**src/rtl/serial_add_unit_if.sv**
```systemverilog
// Operand/result handshake bundle for serial_add_unit: start/ready/done plus
// operands and registered results.
interface serial_add_unit_if #(
  parameter int unsigned WIDTH = 32
);
  logic             start;
  logic             op_sub;
  logic [WIDTH-1:0] A;
  logic [WIDTH-1:0] B;
  logic             C_in;
  logic             ready;
  logic             busy;
  logic             done;
  logic [WIDTH-1:0] Sum;
  logic             C_out;
  logic             overflow;

  modport master (
    output start, op_sub, A, B, C_in,
    input  ready, busy, done, Sum, C_out, overflow
  );

  modport slave (
    input  start, op_sub, A, B, C_in,
    output ready, busy, done, Sum, C_out, overflow
  );
endinterface

```
**src/rtl/serial_add_unit.sv**
```systemverilog
// Area-minimal adder/subtractor: one shared 2-bit ripple slice walks the
// operands two bits per clock, carrying between slices in a register.
module add2_slice (
  input  logic [1:0] i_a,
  input  logic [1:0] i_b,
  input  logic       i_c,
  output logic [1:0] o_s,
  output logic       o_c
);
  logic w_c1;

  always_comb begin
    o_s[0] = i_a[0] ^ i_b[0] ^ i_c;
    w_c1   = (i_a[0] & i_b[0]) | ((i_a[0] ^ i_b[0]) & i_c);
    o_s[1] = i_a[1] ^ i_b[1] ^ w_c1;
    o_c    = (i_a[1] & i_b[1]) | ((i_a[1] ^ i_b[1]) & w_c1);
  end
endmodule

module serial_add_unit #(
  parameter int unsigned WIDTH = 32
) (
  input logic          clk,
  input logic          rst,
  serial_add_unit_if.slave bus
);
  localparam int unsigned NSLICE = WIDTH / 2;
  localparam int unsigned KW     = (NSLICE > 1) ? $clog2(NSLICE) : 1;
  localparam logic [KW-1:0] LAST = KW'(NSLICE - 1);

  typedef enum logic [1:0] {IDLE, RUN, DONE} state_t;

  state_t           r_state;
  state_t           w_next;
  logic             w_accept;
  logic [KW-1:0]    r_k;
  logic [WIDTH-1:0] r_a;
  logic [WIDTH-1:0] r_b;
  logic             r_carry;
  logic [WIDTH-1:0] r_sum;
  logic             r_cout;
  logic             r_ovf;
  logic [1:0]       w_s;
  logic             w_c;

  add2_slice u_slice (
    .i_a (r_a[{r_k, 1'b0} +: 2]),
    .i_b (r_b[{r_k, 1'b0} +: 2]),
    .i_c (r_carry),
    .o_s (w_s),
    .o_c (w_c)
  );

  always_ff @(posedge clk) begin
    if (rst) r_state <= IDLE;
    else     r_state <= w_next;
  end

  always_comb begin
    w_next     = r_state;
    w_accept   = 1'b0;
    bus.ready  = 1'b0;
    bus.busy   = 1'b0;
    bus.done   = 1'b0;
    case (r_state)
      IDLE: begin
        bus.ready = 1'b1;
        if (bus.start) begin
          w_accept = 1'b1;
          w_next   = RUN;
        end
      end
      RUN: begin
        bus.busy = 1'b1;
        if (r_k == LAST) w_next = DONE;
      end
      DONE: begin
        bus.ready = 1'b1;
        bus.done  = 1'b1;
        if (bus.start) begin
          w_accept = 1'b1;
          w_next   = RUN;
        end else begin
          w_next = IDLE;
        end
      end
      default: w_next = IDLE;
    endcase
  end

  // Subtraction is folded into the latch: B is inverted and the carry seeded with 1.
  always_ff @(posedge clk) begin
    if (rst) begin
      r_k     <= '0;
      r_a     <= '0;
      r_b     <= '0;
      r_carry <= 1'b0;
      r_sum   <= '0;
      r_cout  <= 1'b0;
      r_ovf   <= 1'b0;
    end else if (w_accept) begin
      r_k     <= '0;
      r_a     <= bus.A;
      r_b     <= bus.B ^ {WIDTH{bus.op_sub}};
      r_carry <= bus.op_sub ? 1'b1 : bus.C_in;
      r_sum   <= '0;
      r_cout  <= 1'b0;
      r_ovf   <= 1'b0;
    end else if (r_state == RUN) begin
      r_sum[{r_k, 1'b0} +: 2] <= w_s;
      r_carry                 <= w_c;
      if (r_k == LAST) begin
        r_k    <= '0;
        r_cout <= w_c;
        r_ovf  <= (r_a[WIDTH-1] == r_b[WIDTH-1]) && (w_s[1] != r_a[WIDTH-1]);
      end else begin
        r_k <= r_k + KW'(1);
      end
    end
  end

  always_comb begin
    bus.Sum      = r_sum;
    bus.C_out    = r_cout;
    bus.overflow = r_ovf;
  end
endmodule

```
**src/flat_wrapper.sv**
```systemverilog
// flat-port wrapper written by rule: the top's interface ports become plain ports
module serial_add_unit_flat 
#(
  parameter int unsigned WIDTH = 32
)
  (clk, rst, bus_start, bus_op_sub, bus_A, bus_B, bus_C_in, bus_ready, bus_busy, bus_done, bus_Sum, bus_C_out, bus_overflow);
  serial_add_unit_if #(.WIDTH(WIDTH)) bus_i ();
  input logic clk;
  input logic rst;
  input wire logic [$bits(bus_i.start)-1:0] bus_start;
  input wire logic [$bits(bus_i.op_sub)-1:0] bus_op_sub;
  input wire logic [$bits(bus_i.A)-1:0] bus_A;
  input wire logic [$bits(bus_i.B)-1:0] bus_B;
  input wire logic [$bits(bus_i.C_in)-1:0] bus_C_in;
  output wire logic [$bits(bus_i.ready)-1:0] bus_ready;
  output wire logic [$bits(bus_i.busy)-1:0] bus_busy;
  output wire logic [$bits(bus_i.done)-1:0] bus_done;
  output wire logic [$bits(bus_i.Sum)-1:0] bus_Sum;
  output wire logic [$bits(bus_i.C_out)-1:0] bus_C_out;
  output wire logic [$bits(bus_i.overflow)-1:0] bus_overflow;
  assign bus_i.start = bus_start;
  assign bus_i.op_sub = bus_op_sub;
  assign bus_i.A = bus_A;
  assign bus_i.B = bus_B;
  assign bus_i.C_in = bus_C_in;
  assign bus_ready = bus_i.ready;
  assign bus_busy = bus_i.busy;
  assign bus_done = bus_i.done;
  assign bus_Sum = bus_i.Sum;
  assign bus_C_out = bus_i.C_out;
  assign bus_overflow = bus_i.overflow;
  serial_add_unit #(.WIDTH(WIDTH)) u_core (.clk(clk), .rst(rst), .bus(bus_i));
endmodule
```
**config.mk**
```make
export PLATFORM = asap7
export DESIGN_NAME = serial_add_unit_flat
export DESIGN_NICKNAME = d
export VERILOG_FILES = /design/src/rtl/serial_add_unit_if.sv /design/src/rtl/serial_add_unit.sv /design/src/flat_wrapper.sv
export SDC_FILE = /design/constraint.sdc
export NUM_CORES = 1
export LEC_CHECK = 0
export CORE_MARGIN = 1.2
export CORE_UTILIZATION = 55
export CORNER = BC
export DETAILED_ROUTE_END_ITERATION = 6
export DONT_BUFFER_PORTS = 1
export GPL_ROUTABILITY_DRIVEN = 1
export PLACE_DENSITY = 0.83
export SKIP_LAST_GASP = 1
export SYNTH_ARGS = -nofsm -noshare
export SYNTH_HDL_FRONTEND = slang
export SYNTH_SLANG_ARGS = --single-unit
```
**constraint.sdc**
```tcl
# times in ps, capacitances in fF
create_clock -name clk -period 510 [get_ports clk]
set_clock_uncertainty 5 [all_clocks]
set_input_delay 153 -clock clk [delete_from_list [all_inputs] [get_ports clk]]
set_output_delay 153 -clock clk [all_outputs]
set_load 2 [all_outputs]
```
==> results.tsv, run 1 <==
stage	metric	value	unit
pwr	power.total	0.646	mW
cts	htreeDepth	3	
setup_path	critPathBufInv	2	
setup_path	path_class	reg2reg	
floorplan	die_w	14.3	µm
detailed_routing	drt-total-wl	1.46	mm
detailed_routing	drt-initial-drc-count	197	
hold_path	holdPathStages	1	
cts	postCtsSetupRepairBufs	0	
setup_path	required	554	ps
setup_path	cp.arrival	494	ps
synthesis	seq_area_frac_synth	0.393	
placement	dpl_cell_area	77.5	µm²
placement	pre_cts_ws	59.2	ps
synthesis	netlist.top_cell.by_area	DFFHQNx1	
pwr	ir_drop	2.87	mV
sta	hold_viol_final	0	
synthesis	ys_ff_latch	105	
setup_path	crit_fanout	27	
placement	post-dp-hpwl	1.06	mm
sta	post-route-period-util	0.882	
floorplan	die_h	14.3	µm
setup_path	r2r_setup_slack	60	ps
cts	clk_pin_slew	22	ps
global_routing	grt_max_degree	82	
synthesis	syn_inst	605	
cts	hold_buffers	0	
global_routing	grt_use_total	0.0856	
cts	clockRootBuffer	BUFx4	
cells_and_area	insertedDiodeCount	0	
detailed_routing	vias_per_cell	7.67	
pwr	powerDensity	8140	nW/µm²
detailed_routing	vias	5093	
sta	fmax	2220	MHz
synthesis	yosysWarnings	1	
sta	setup_slack	60.2	ps
cts	cts.path.max_buffers	2	
global_routing	grt_overflow	0	
sta	setup_viol	0	
global_routing	grt_first_pass_wirelength	2.29	mm
synthesis	syn_area	78.0	µm²
setup_path	crit_slowest_cell	FAx1	
cts	cts_resized	0	
floorplan	io_pins	106	
floorplan	initial_core_util	0.568	
detailed_routing	wl_per_cell	2.19	µm
cells_and_area	mostFrequentLayoutCell	NAND2x1	
sta	min_period	450	ps
synthesis	yosysUniqueCellTypes	24	
cts	cts_num_sinks	105	
cells_and_area	stdcell_area	79.3	µm²
sta	worst_pin_slew	274	ps
synthesis	syn_avg_cell_area	0.129	µm²
detailed_routing	dr.pass1.iters	4	
setup_path	crit_path_start_kind	register	
sta	tns	0	ps
setup_path	endpoint_kind	register	
setup_path	r2r-end	u_core.bus.Sum[10]	
global_routing	first_global_vias	4645	
placement	port_buffers	0	
flow_run	cap_viol_max_count	0	
cells_and_area	final_cell_mix	NAND2x1 (123), OA211x2 (111), DFFHQNx1 (104)	
sta	whs	36.2	ps
cells_and_area	nFillCells	675	
floorplan	dieArea	205	µm²
detailed_routing	ant_nets	0	
cts	numCtsBuffers	9	
hold_path	hold_class	reg2reg	
setup_path	max_stage_delay	147	ps
cts	cts_tree	done	
hold_path	worstHoldStart	u_core.bus.Sum[19]	
hold_path	worstHoldEndpoint	u_core.bus.Sum[19]	
sta	relSlewSlack	0.144	
pwr	power_leakage	50.3	nW
setup_path	r2r_start	u_core.r_k[0]	
cells_and_area	syn_to_final_growth	1.70	%
synthesis	syn-num-nets	676	
sta	rsz0062_at_grt	no	
outcome	status	complete, no violations	
synthesis	ys_top_cells_by_area	DFFHQNx1 (39%), OA211x2 (17%), NAND2x1 (14%), XOR2x2 (6.6%), INVx1 (4.3%)	
cells_and_area	nNetsFinal	645	
synthesis	synth_top_area_frac	0.393	
floorplan	rows	43	
floorplan	core-area	137	µm²
setup_path	worst-r2r-cell-count	9	
cells_and_area	drive_gt1_frac	0.329	
cts	worstSkewPairLatency	50	ps
placement	gp_congestion	0.552	
sta	slew_viol_final	0	
detailed_routing	drc	0	
setup_path	critPathTopFamily	adder cells	
setup_path	path_cells	BUFx3, INVx1, OA211x2, OA33x2, NAND2x1, FAx1, AND2x2, AND3x1, AO21x1	
==> per-layer routing <==
metal	share of wire	vias up	wire, µm	GRT usage
M1	-	1986	-	-
M2	0.37	2687	543	0.190
M3	0.45	355	662	0.153
M4	0.11	63	159	0.0358
M5	0.062	2	90	0.0443
M6	0	0	0	0
M7	0	-	0	0
==> cells in the mapped netlist <==
master / n
NAND2x1: 124
OA211x2: 111
DFFHQNx1: 105
INVx1: 77
BUFx2: 42
XOR2x2: 32
AND3x1: 18
AND4x1: 10
NOR2x1: 10
OR4x1: 10
AND2x2: 9
AO21x1: 9
OR3x1: 7
AOI211x1: 6
OA21x2: 6
OR5x1: 6
AOI21x1: 5
OA33x2: 5
BUFx3: 4
BUFx6f: 2
FAx1: 2
OR2x2: 2
XNOR2x2: 2
AND5x1: 1
==> cells by family after synthesis <==
kind of cell | count (synthesis) | synth area share
buffers and inverters | 125 | 0.0907
AO/OA/AOI/OAI | 142 | 0.214
XOR/XNOR | 34 | 0.0699
flip-flops | 105 | 0.393
AND/OR/NAND/NOR | 197 | 0.227
adder cells (fa/ha/maj) | 2 | 0.00523
==> layout make-up <==
class                           instances  area (µm²)  share of cell area
Timing Repair Buffer                    6       0.642             0.00809
Tap cell                               86        2.51              0.0316
Inverter                               77        3.37              0.0425
Clock inverter                          1      0.0729            0.000919
Sequential cell                       105        30.6               0.386
Multi-Input combinational cell        375        40.4               0.509
Clock buffer                           14        1.74              0.0219
==> sequential cells by signal, indices dropped and copies added (netlist names) <==
| name | cells |
|---|---|
| u_core.bus.Sum | 32 |
| u_core.r_a | 32 |
| u_core.r_b | 32 |
| u_core.r_k | 4 |
| u_core.r_state | 2 |
| u_core.bus.C_out | 1 |
| u_core.bus.overflow | 1 |
| u_core.r_carry | 1 |
==> how the worst max path moves through the flow <==
| stage | startpoint | endpoint | slack (ps) | cells past startpoint |
|---|---|---|---|---|
| 2_1_floorplan | u_core.r_k[1] | u_core.bus.Sum[17] | 144 | 12 |
| 3_3_place_gp | u_core.r_k[0] | u_core.bus.Sum[4] | 70 | 9 |
| 3_5_place_dp | u_core.r_k[0] | u_core.bus.Sum[4] | 59 | 9 |
| 4_1_cts | u_core.r_k[0] | u_core.bus.Sum[10] | 62 | 9 |
| 5_1_grt | u_core.r_k[0] | u_core.bus.Sum[10] | 41 | 9 |
| 6_report | u_core.r_k[0] | u_core.bus.Sum[10] | 60 | 9 |
==> power breakdown <==
group	internal, mW	switching, mW	leakage (nW)
Sequential	0.331	0.0164	17.1
Combinational	0.0592	0.0553	31.7
Clock	0.0837	0.0998	1.45
Total	0.474	0.172	50.3
==> through the flow <==
step,instances,util
6_report,664,0.578
3_5_place_dp,649,0.565
4_1_cts,664,0.578
5_1_grt,664,0.578
3_3_place_gp,649,0.565
2_1_floorplan,605,-
Note: power is estimated with default switching activity, not from simulation.
==> run 2: changes to the inputs <==
--- a/config.mk
+++ b/config.mk
@@ -5,6 +5,7 @@
 export SDC_FILE = /design/constraint.sdc
 export NUM_CORES = 1
 export LEC_CHECK = 0
+export ABC_AREA = 1
 export CORE_MARGIN = 1.2
 export CORE_UTILIZATION = 55
 export CORNER = BC
==> run 2 against run 1 <==
Flip-flop and latch count unchanged. Setup slack improved by 29 ps. Critical path depth increased by 5. Clock power increased by 29%. Utilization increased by 0.89 points. Worst hold slack got worse by 4.1 ps. Wire length decreased by 0.14%. Die area decreased by 0.24%. Critical path type unchanged. Largest cell class unchanged.
==> results.tsv, run 2 <==
stage	metric	value	unit
floorplan	rows	43	
setup_path	r2r-end	u_core.bus.overflow	
placement	pre_cts_ws	-49.4	ps
cells_and_area	postLayoutCoreUtil	0.587	
pwr	power_leakage	48.5	nW
synthesis	netlist.top_cell.by_area	DFFHQNx1	
cts	hold_buffers	0	
detailed_routing	ant_nets	0	
setup_path	worst-r2r-cell-count	14	
floorplan	die_h	14.3	µm
setup_path	required	546	ps
cells_and_area	nFillCells	652	
setup_path	crit_path_start_kind	register	
placement	gp_congestion	0.554	
detailed_routing	drt-total-wl	1.45	mm
sta	setup_slack	89.6	ps
cts	cts_num_sinks	105	
cts	clk_pin_slew	22	ps
sta	post-route-period-util	0.824	
detailed_routing	wl_per_cell	2.21	µm
pwr	p_comb_frac	0.162	
cts	clockRootBuffer	BUFx4	
sta	setup_viol	0	
cells_and_area	insertedDiodeCount	0	
global_routing	grt_use_total	0.0869	
synthesis	yosysWarnings	1	
cells_and_area	drive_gt1_frac	0.189	
hold_path	worstHoldEndpoint	u_core.bus.Sum[29]	
flow_run	cap_viol_max_count	0	
synthesis	syn_area	77.8	µm²
cts	htreeDepth	3	
pwr	p_switching	0.181	mW
detailed_routing	drc	0	
cts	numCtsBuffers	9	
global_routing	grt_first_pass_wirelength	2.28	mm
setup_path	r2r_start	u_core.r_k[0]	
sta	fmax	2380	MHz
synthesis	ys.flop_type	DFFHQNx1	
sta	hold_viol_final	0	
cts	cts_tree	done	
cells_and_area	final_cell_mix	INVx1 (112), DFFHQNx1 (105), AO22x1 (66)	
synthesis	yosysUniqueCellTypes	33	
hold_path	worstHoldStart	u_core.bus.Sum[29]	
floorplan	dieArea	204	µm²
synthesis	syn_inst	579	
synthesis	ys_ff_latch	105	
floorplan	initial_core_util	0.566	
setup_path	timing.critical_path.from	u_core.r_k[0]	
sta	worst_pin_slew	166	ps
cells_and_area	seq_area	30.6	µm²
pwr	ir_drop	2.78	mV
sta	rsz0062_at_grt	no	
cells_and_area	nNetsFinal	636	
outcome	status	complete, no violations	
global_routing	grt_max_degree	85	
setup_path	path_class	reg2reg	
global_routing	grt_overflow	0	
setup_path	crit_fanout	16	
floorplan	die_w	14.3	µm
synthesis	syn-num-nets	650	
setup_path	cp.arrival	456	ps
placement	post-dp-hpwl	1.09	mm
floorplan	core-area	137	µm²
synthesis	async_flop_share	0	
sta	min_period	420	ps
placement	port_buffers	0	
pwr	switching_share	0.263	
pwr	pwr-share-clk	0.343	
cells_and_area	stdcell_area	80.5	µm²
pwr	p_int	0.508	mW
pwr	p_seq_frac	0.495	
hold_path	hold_class	reg2reg	
hold_path	holdPathStages	1	
placement	dpl_cell_area	77.5	µm²
detailed_routing	vias_per_cell	7.22	
synthesis	seq_area_frac_synth	0.394	
detailed_routing	drt-initial-drc-count	141	
floorplan	io_pins	106	
detailed_routing	dr.pass1.iters	4	
sta	slew_viol_final	0	
cts	worstSkewPairLatency	51	ps
cts	cts.path.max_buffers	2	
global_routing	first_global_vias	4492	
setup_path	endpoint_kind	register	
pwr	powerDensity	8560	nW/µm²
setup_path	r2r_setup_slack	90	ps
detailed_routing	vias	4735	
synthesis	synth_top_area_frac	0.394	
cells_and_area	syn_to_final_growth	3.58	%
cells_and_area	mostFrequentLayoutCell	INVx1	
cells_and_area	multi_input_area	38.6	µm²
sta	relSlewSlack	0.482	
synthesis	synth_common_cells	INVx1 (112), DFFHQNx1 (105), AO22x1 (66)	
synthesis	ys_top_cells_by_area	DFFHQNx1 (39%), AO22x1 (11%), XOR2x2 (6.6%), INVx1 (6.3%), AOI22x1 (4.1%)	
synthesis	synth.most_common_cell	INVx1	
synthesis	syn_avg_cell_area	0.134	µm²
-- run 2: cell count changes in the layout (fill, tap and decap cells not counted), sizes merged, moves of 8 or more --
cell / delta
AO21: +12
NAND3: +11
AOI21: +17
AO22: +66
NAND2: -81
NOR2: +19
OA211: -111
OR4: -9
INV: +42
OA21: +8
AND4: -10
AOI22: +22
OAI21: +14
-- run 2: cell type report --
cell class                 instances  area share
clock inverter                     1    0.000905
inverter                         119      0.0670
timing repair buffer              10      0.0109
clock buffer                      15      0.0310
multi-input combinational        320       0.479
sequential                       105       0.380
tap                               86      0.0311
-- run 2: kinds of logic (layout without fill, tap and decap cells) --
family                     Yosys count  after routing  share of synthesized area
xor gates and xnor gates            32             32                     0.0660
AOI/OAI and AO/OA                  167            167                      0.265
DFF                                105            105                      0.394
buffers and inverters              154            145                      0.110
adders and majority gates            2              2                    0.00525
and+or+nand+nor                    119            119                      0.160
-- run 2: repair_timing --
action,in CTS,in global routing
hold endpoints to repair,0,0
setup endpoints to repair,11,2
setup buffers,2,3
resized for setup,0,0
pin swaps,1,1
-- run 2: critical path, stage by stage (launching register included) --
cell      delay, ps
DFFHQNx1         76
NOR2x2           52
INVx1            41
OAI22x1          18
OAI21x1          13
NAND2x1           9
NOR2x1           12
FAx1             22
FAx1             46
BUFx3            18
INVx1            31
AND3x1           27
AO21x1           13
OAI21x1           8
AOI21x1          13
-- run 2: stage by stage --
step	cells	setup TNS [ps]	total power, mW	hold WS [ps]
3_3_place_gp	635	-113	0.456	31.2
6_report	656	0	0.690	32.1
3_5_place_dp	635	-278	0.458	32.0
4_1_cts	653	0	0.686	32.3
5_1_grt	656	0	0.705	33.2
2_1_floorplan	579	0	0.455	30.1
-- run 2: worst max path at each step --
| stage | to | slack (ps) | depth (start not counted) |
|---|---|---|---|
| after floorplan | u_core.bus.overflow | 160 | 16 |
| after global placement | u_core.bus.overflow | -31 | 13 |
| after detailed placement | u_core.bus.overflow | -49 | 13 |
| after CTS | u_core.bus.Sum[16] | 13 | 10 |
| after global routing | u_core.bus.overflow | 75 | 14 |
| final | u_core.bus.overflow | 90 | 14 |
-- run 2: power by group through the flow --
stage | Sequential (mW) | Clock (mW) | Combinational, mW
4_1_cts | 0.341 | 0.238 | 0.107
3_3_place_gp | 0.354 | 0 | 0.102
6_report | 0.341 | 0.237 | 0.112
2_1_floorplan | 0.351 | 0 | 0.103
5_1_grt | 0.342 | 0.246 | 0.117
3_5_place_dp | 0.354 | 0 | 0.104
-- run 2: routing by layer --
layer	track usage	wire, µm	vias up
M6	0	0	0
M4	0.0329	146	72
M5	0.0522	112	2
M7	0	0	-
M1	-	-	1857
M3	0.152	631	287
M2	0.192	562	2517
==> run 3: changes to the inputs <==
--- a/config.mk
+++ b/config.mk
@@ -12,7 +12,7 @@
 export DETAILED_ROUTE_END_ITERATION = 6
 export DONT_BUFFER_PORTS = 1
 export GPL_ROUTABILITY_DRIVEN = 1
-export PLACE_DENSITY = 0.83
+export PLACE_DENSITY = 0.86
 export SKIP_LAST_GASP = 1
 export SYNTH_ARGS = -nofsm -noshare
 export SYNTH_HDL_FRONTEND = slang
==> constraint.sdc (replaced) <==
# times in ps, capacitances in fF
create_clock -name clk -period 340 [get_ports clk]
set_clock_uncertainty 5 [all_clocks]
set_input_delay 102 -clock clk [delete_from_list [all_inputs] [get_ports clk]]
set_output_delay 102 -clock clk [all_outputs]
set_load 2 [all_outputs]
==> run 3 against run 2 <==
Setup slack worse by 76 ps. Worst hold slack worse by 0.40 ps. Wire length grew 0.34%. Clock power up 27%. First-iteration DRC count shrank 6.4%. Cell count up 2.4%. Utilization is 0.89 points higher.
==> results.tsv, run 3 (synthesis gave the netlist of run 2 again) <==
stage	metric	value	unit
cts	numCtsBuffers	9	
sta	post-route-period-util	0.961	
sta	setup_viol	0	
sta	setup_slack	13.4	ps
cells_and_area	postLayoutCoreUtil	0.596	
global_routing	grt_first_pass_wirelength	2.31	mm
cells_and_area	syn_to_final_growth	5.16	%
cells_and_area	drive_gt1_frac	0.224	
setup_path	r2r-end	u_core.bus.overflow	
sta	whs	31.7	ps
setup_path	endpoint_kind	register	
detailed_routing	drt-initial-drc-count	132	
detailed_routing	vias	4828	
setup_path	cp.arrival	362	ps
pwr	p_comb_frac	0.176	
sta	tns	0	ps
sta	fmax	3060	MHz
sta	rsz0062_at_grt	no	
cells_and_area	nNetsFinal	652	
cells_and_area	finalNonFillerCells	672	
placement	pre_cts_ws	-30.7	ps
sta	relSlewSlack	0.431	
setup_path	timing.critical_path.from	u_core.r_k[1]	
cells_and_area	nFillCells	663	
setup_path	worstSetupEndpoint	u_core.bus.overflow	
setup_path	path_class	reg2reg	
placement	port_buffers	0	
setup_path	crit_path_start_kind	register	
setup_path	worst-r2r-cell-count	14	
detailed_routing	drt-total-wl	1.46	mm
global_routing	first_global_vias	4588	
detailed_routing	wl_per_cell	2.17	µm
pwr	power.total	0.986	mW
hold_path	hold_class	reg2reg	
floorplan	initial_core_util	0.566	
sta	hold_viol_final	0	
floorplan	die_w	14.3	µm
outcome	status	complete, no violations	
pwr	p_seq_frac	0.519	
floorplan	core-area	137	µm²
setup_path	required	375	ps
cells_and_area	mostFrequentLayoutCell	INVx1	
pwr	p_int	0.713	mW
detailed_routing	drc	0	
detailed_routing	ant_nets	0	
global_routing	grt_overflow	0	
setup_path	r2r_setup_slack	13	ps
cts	worstSkewPairLatency	51	ps
pwr	p_switching	0.273	mW
global_routing	grt_use_total	0.0876	
pwr	switching_share	0.277	
placement	gp_congestion	0.588	
setup_path	r2r_start	u_core.r_k[1]	
detailed_routing	dr.pass1.iters	4	
cells_and_area	insertedDiodeCount	0	
cts	cts_num_sinks	105	
setup_path	crit_fanout	7	
placement	dp_cells	650	
placement	dpl_cell_area	78.9	µm²
cts	clockRootBuffer	BUFx4	
pwr	ir_drop	4.27	mV
sta	min_period	327	ps
floorplan	io_pins	106	
cts	hold_buffers	0	
pwr	pwr-share-clk	0.305	
cts	htreeDepth	3	
cts	clk_pin_slew	23	ps
detailed_routing	vias_per_cell	7.18	
cts	cts_tree	done	
global_routing	grt_max_degree	85	
cells_and_area	stdcell_area	81.8	µm²
sta	slew_viol_final	0	
sta	worst_pin_slew	182	ps
pwr	power_leakage	50.1	nW
placement	post-dp-hpwl	1.13	mm
floorplan	rows	43	
flow_run	cap_viol_max_count	0	
floorplan	die_h	14.3	µm
cells_and_area	final_cell_mix	INVx1 (110), DFFHQNx1 (103), AO22x1 (66)	
pwr	powerDensity	12100	nW/µm²
cts	cts.path.max_buffers	2	
floorplan	dieArea	204	µm²
[run 3: worst max-delay path, cell delays in order (launching register included)]
cell and delay (ps):
DFFHQNx2 62, NOR2x2 25, INVx2 18, OAI22x1 12, OAI21x1 9, NAND2x1 12
NOR2x1 14, FAx1 26, FAx1 41, BUFx3 19, BUFx3 14, BUFx3 18
AO21x1 16, OAI21x1 8, AOI21x1 13
[run 3: how the worst min path moves through the flow]
stage                     depth (start not counted)            endpoint          startpoint
after CTS                                         1  u_core.bus.Sum[29]  u_core.bus.Sum[29]
after global placement                            1   u_core.bus.Sum[0]   u_core.bus.Sum[0]
final                                             1  u_core.bus.Sum[29]  u_core.bus.Sum[29]
after floorplan                                   1    u_core.bus.C_out    u_core.bus.C_out
after detailed placement                          1  u_core.bus.Sum[29]  u_core.bus.Sum[29]
after global routing                              1  u_core.bus.Sum[29]  u_core.bus.Sum[29]
[run 3: timing repair]
action,CTS,global route
gates cloned,0,1
resized for setup,2,6
endpoints found under the hold margin,0,0
pin swaps,1,2
setup buffers,2,3
endpoints found under the setup margin,10,7
[run 3: power by group through the flow]
| stage | logic (mW) | registers (mW) | clock network, mW |
|---|---|---|---|
| 5_1_grt | 0.181 | 0.513 | 0.316 |
| 6_report | 0.173 | 0.511 | 0.301 |
| 2_1_floorplan | 0.155 | 0.527 | 0 |
| 3_5_place_dp | 0.165 | 0.530 | 0 |
| 3_3_place_gp | 0.163 | 0.530 | 0 |
| 4_1_cts | 0.169 | 0.511 | 0.304 |
[run 3: final cells by class]
type	instances	area [µm²]	share of cell area
multi-input cells	321	38.9	0.476
flip-flops and latches	105	30.6	0.375
inverters	119	5.45	0.0667
well taps	86	2.51	0.0307
repair buffers	25	2.19	0.0267
clock buffers	14	1.90	0.0232
clock inverters	2	0.175	0.00214
[run 3: per-layer routing]
metal  vias up  wire length, µm  share of wire  global-route usage
M5           2              105          0.072              0.0489
M7           -                0              0                   0
M4          75              179           0.12              0.0394
M6           0                0              0                   0
M1        1890                -              -                   -
M3         309              647           0.44               0.158
M2        2552              526           0.36               0.186
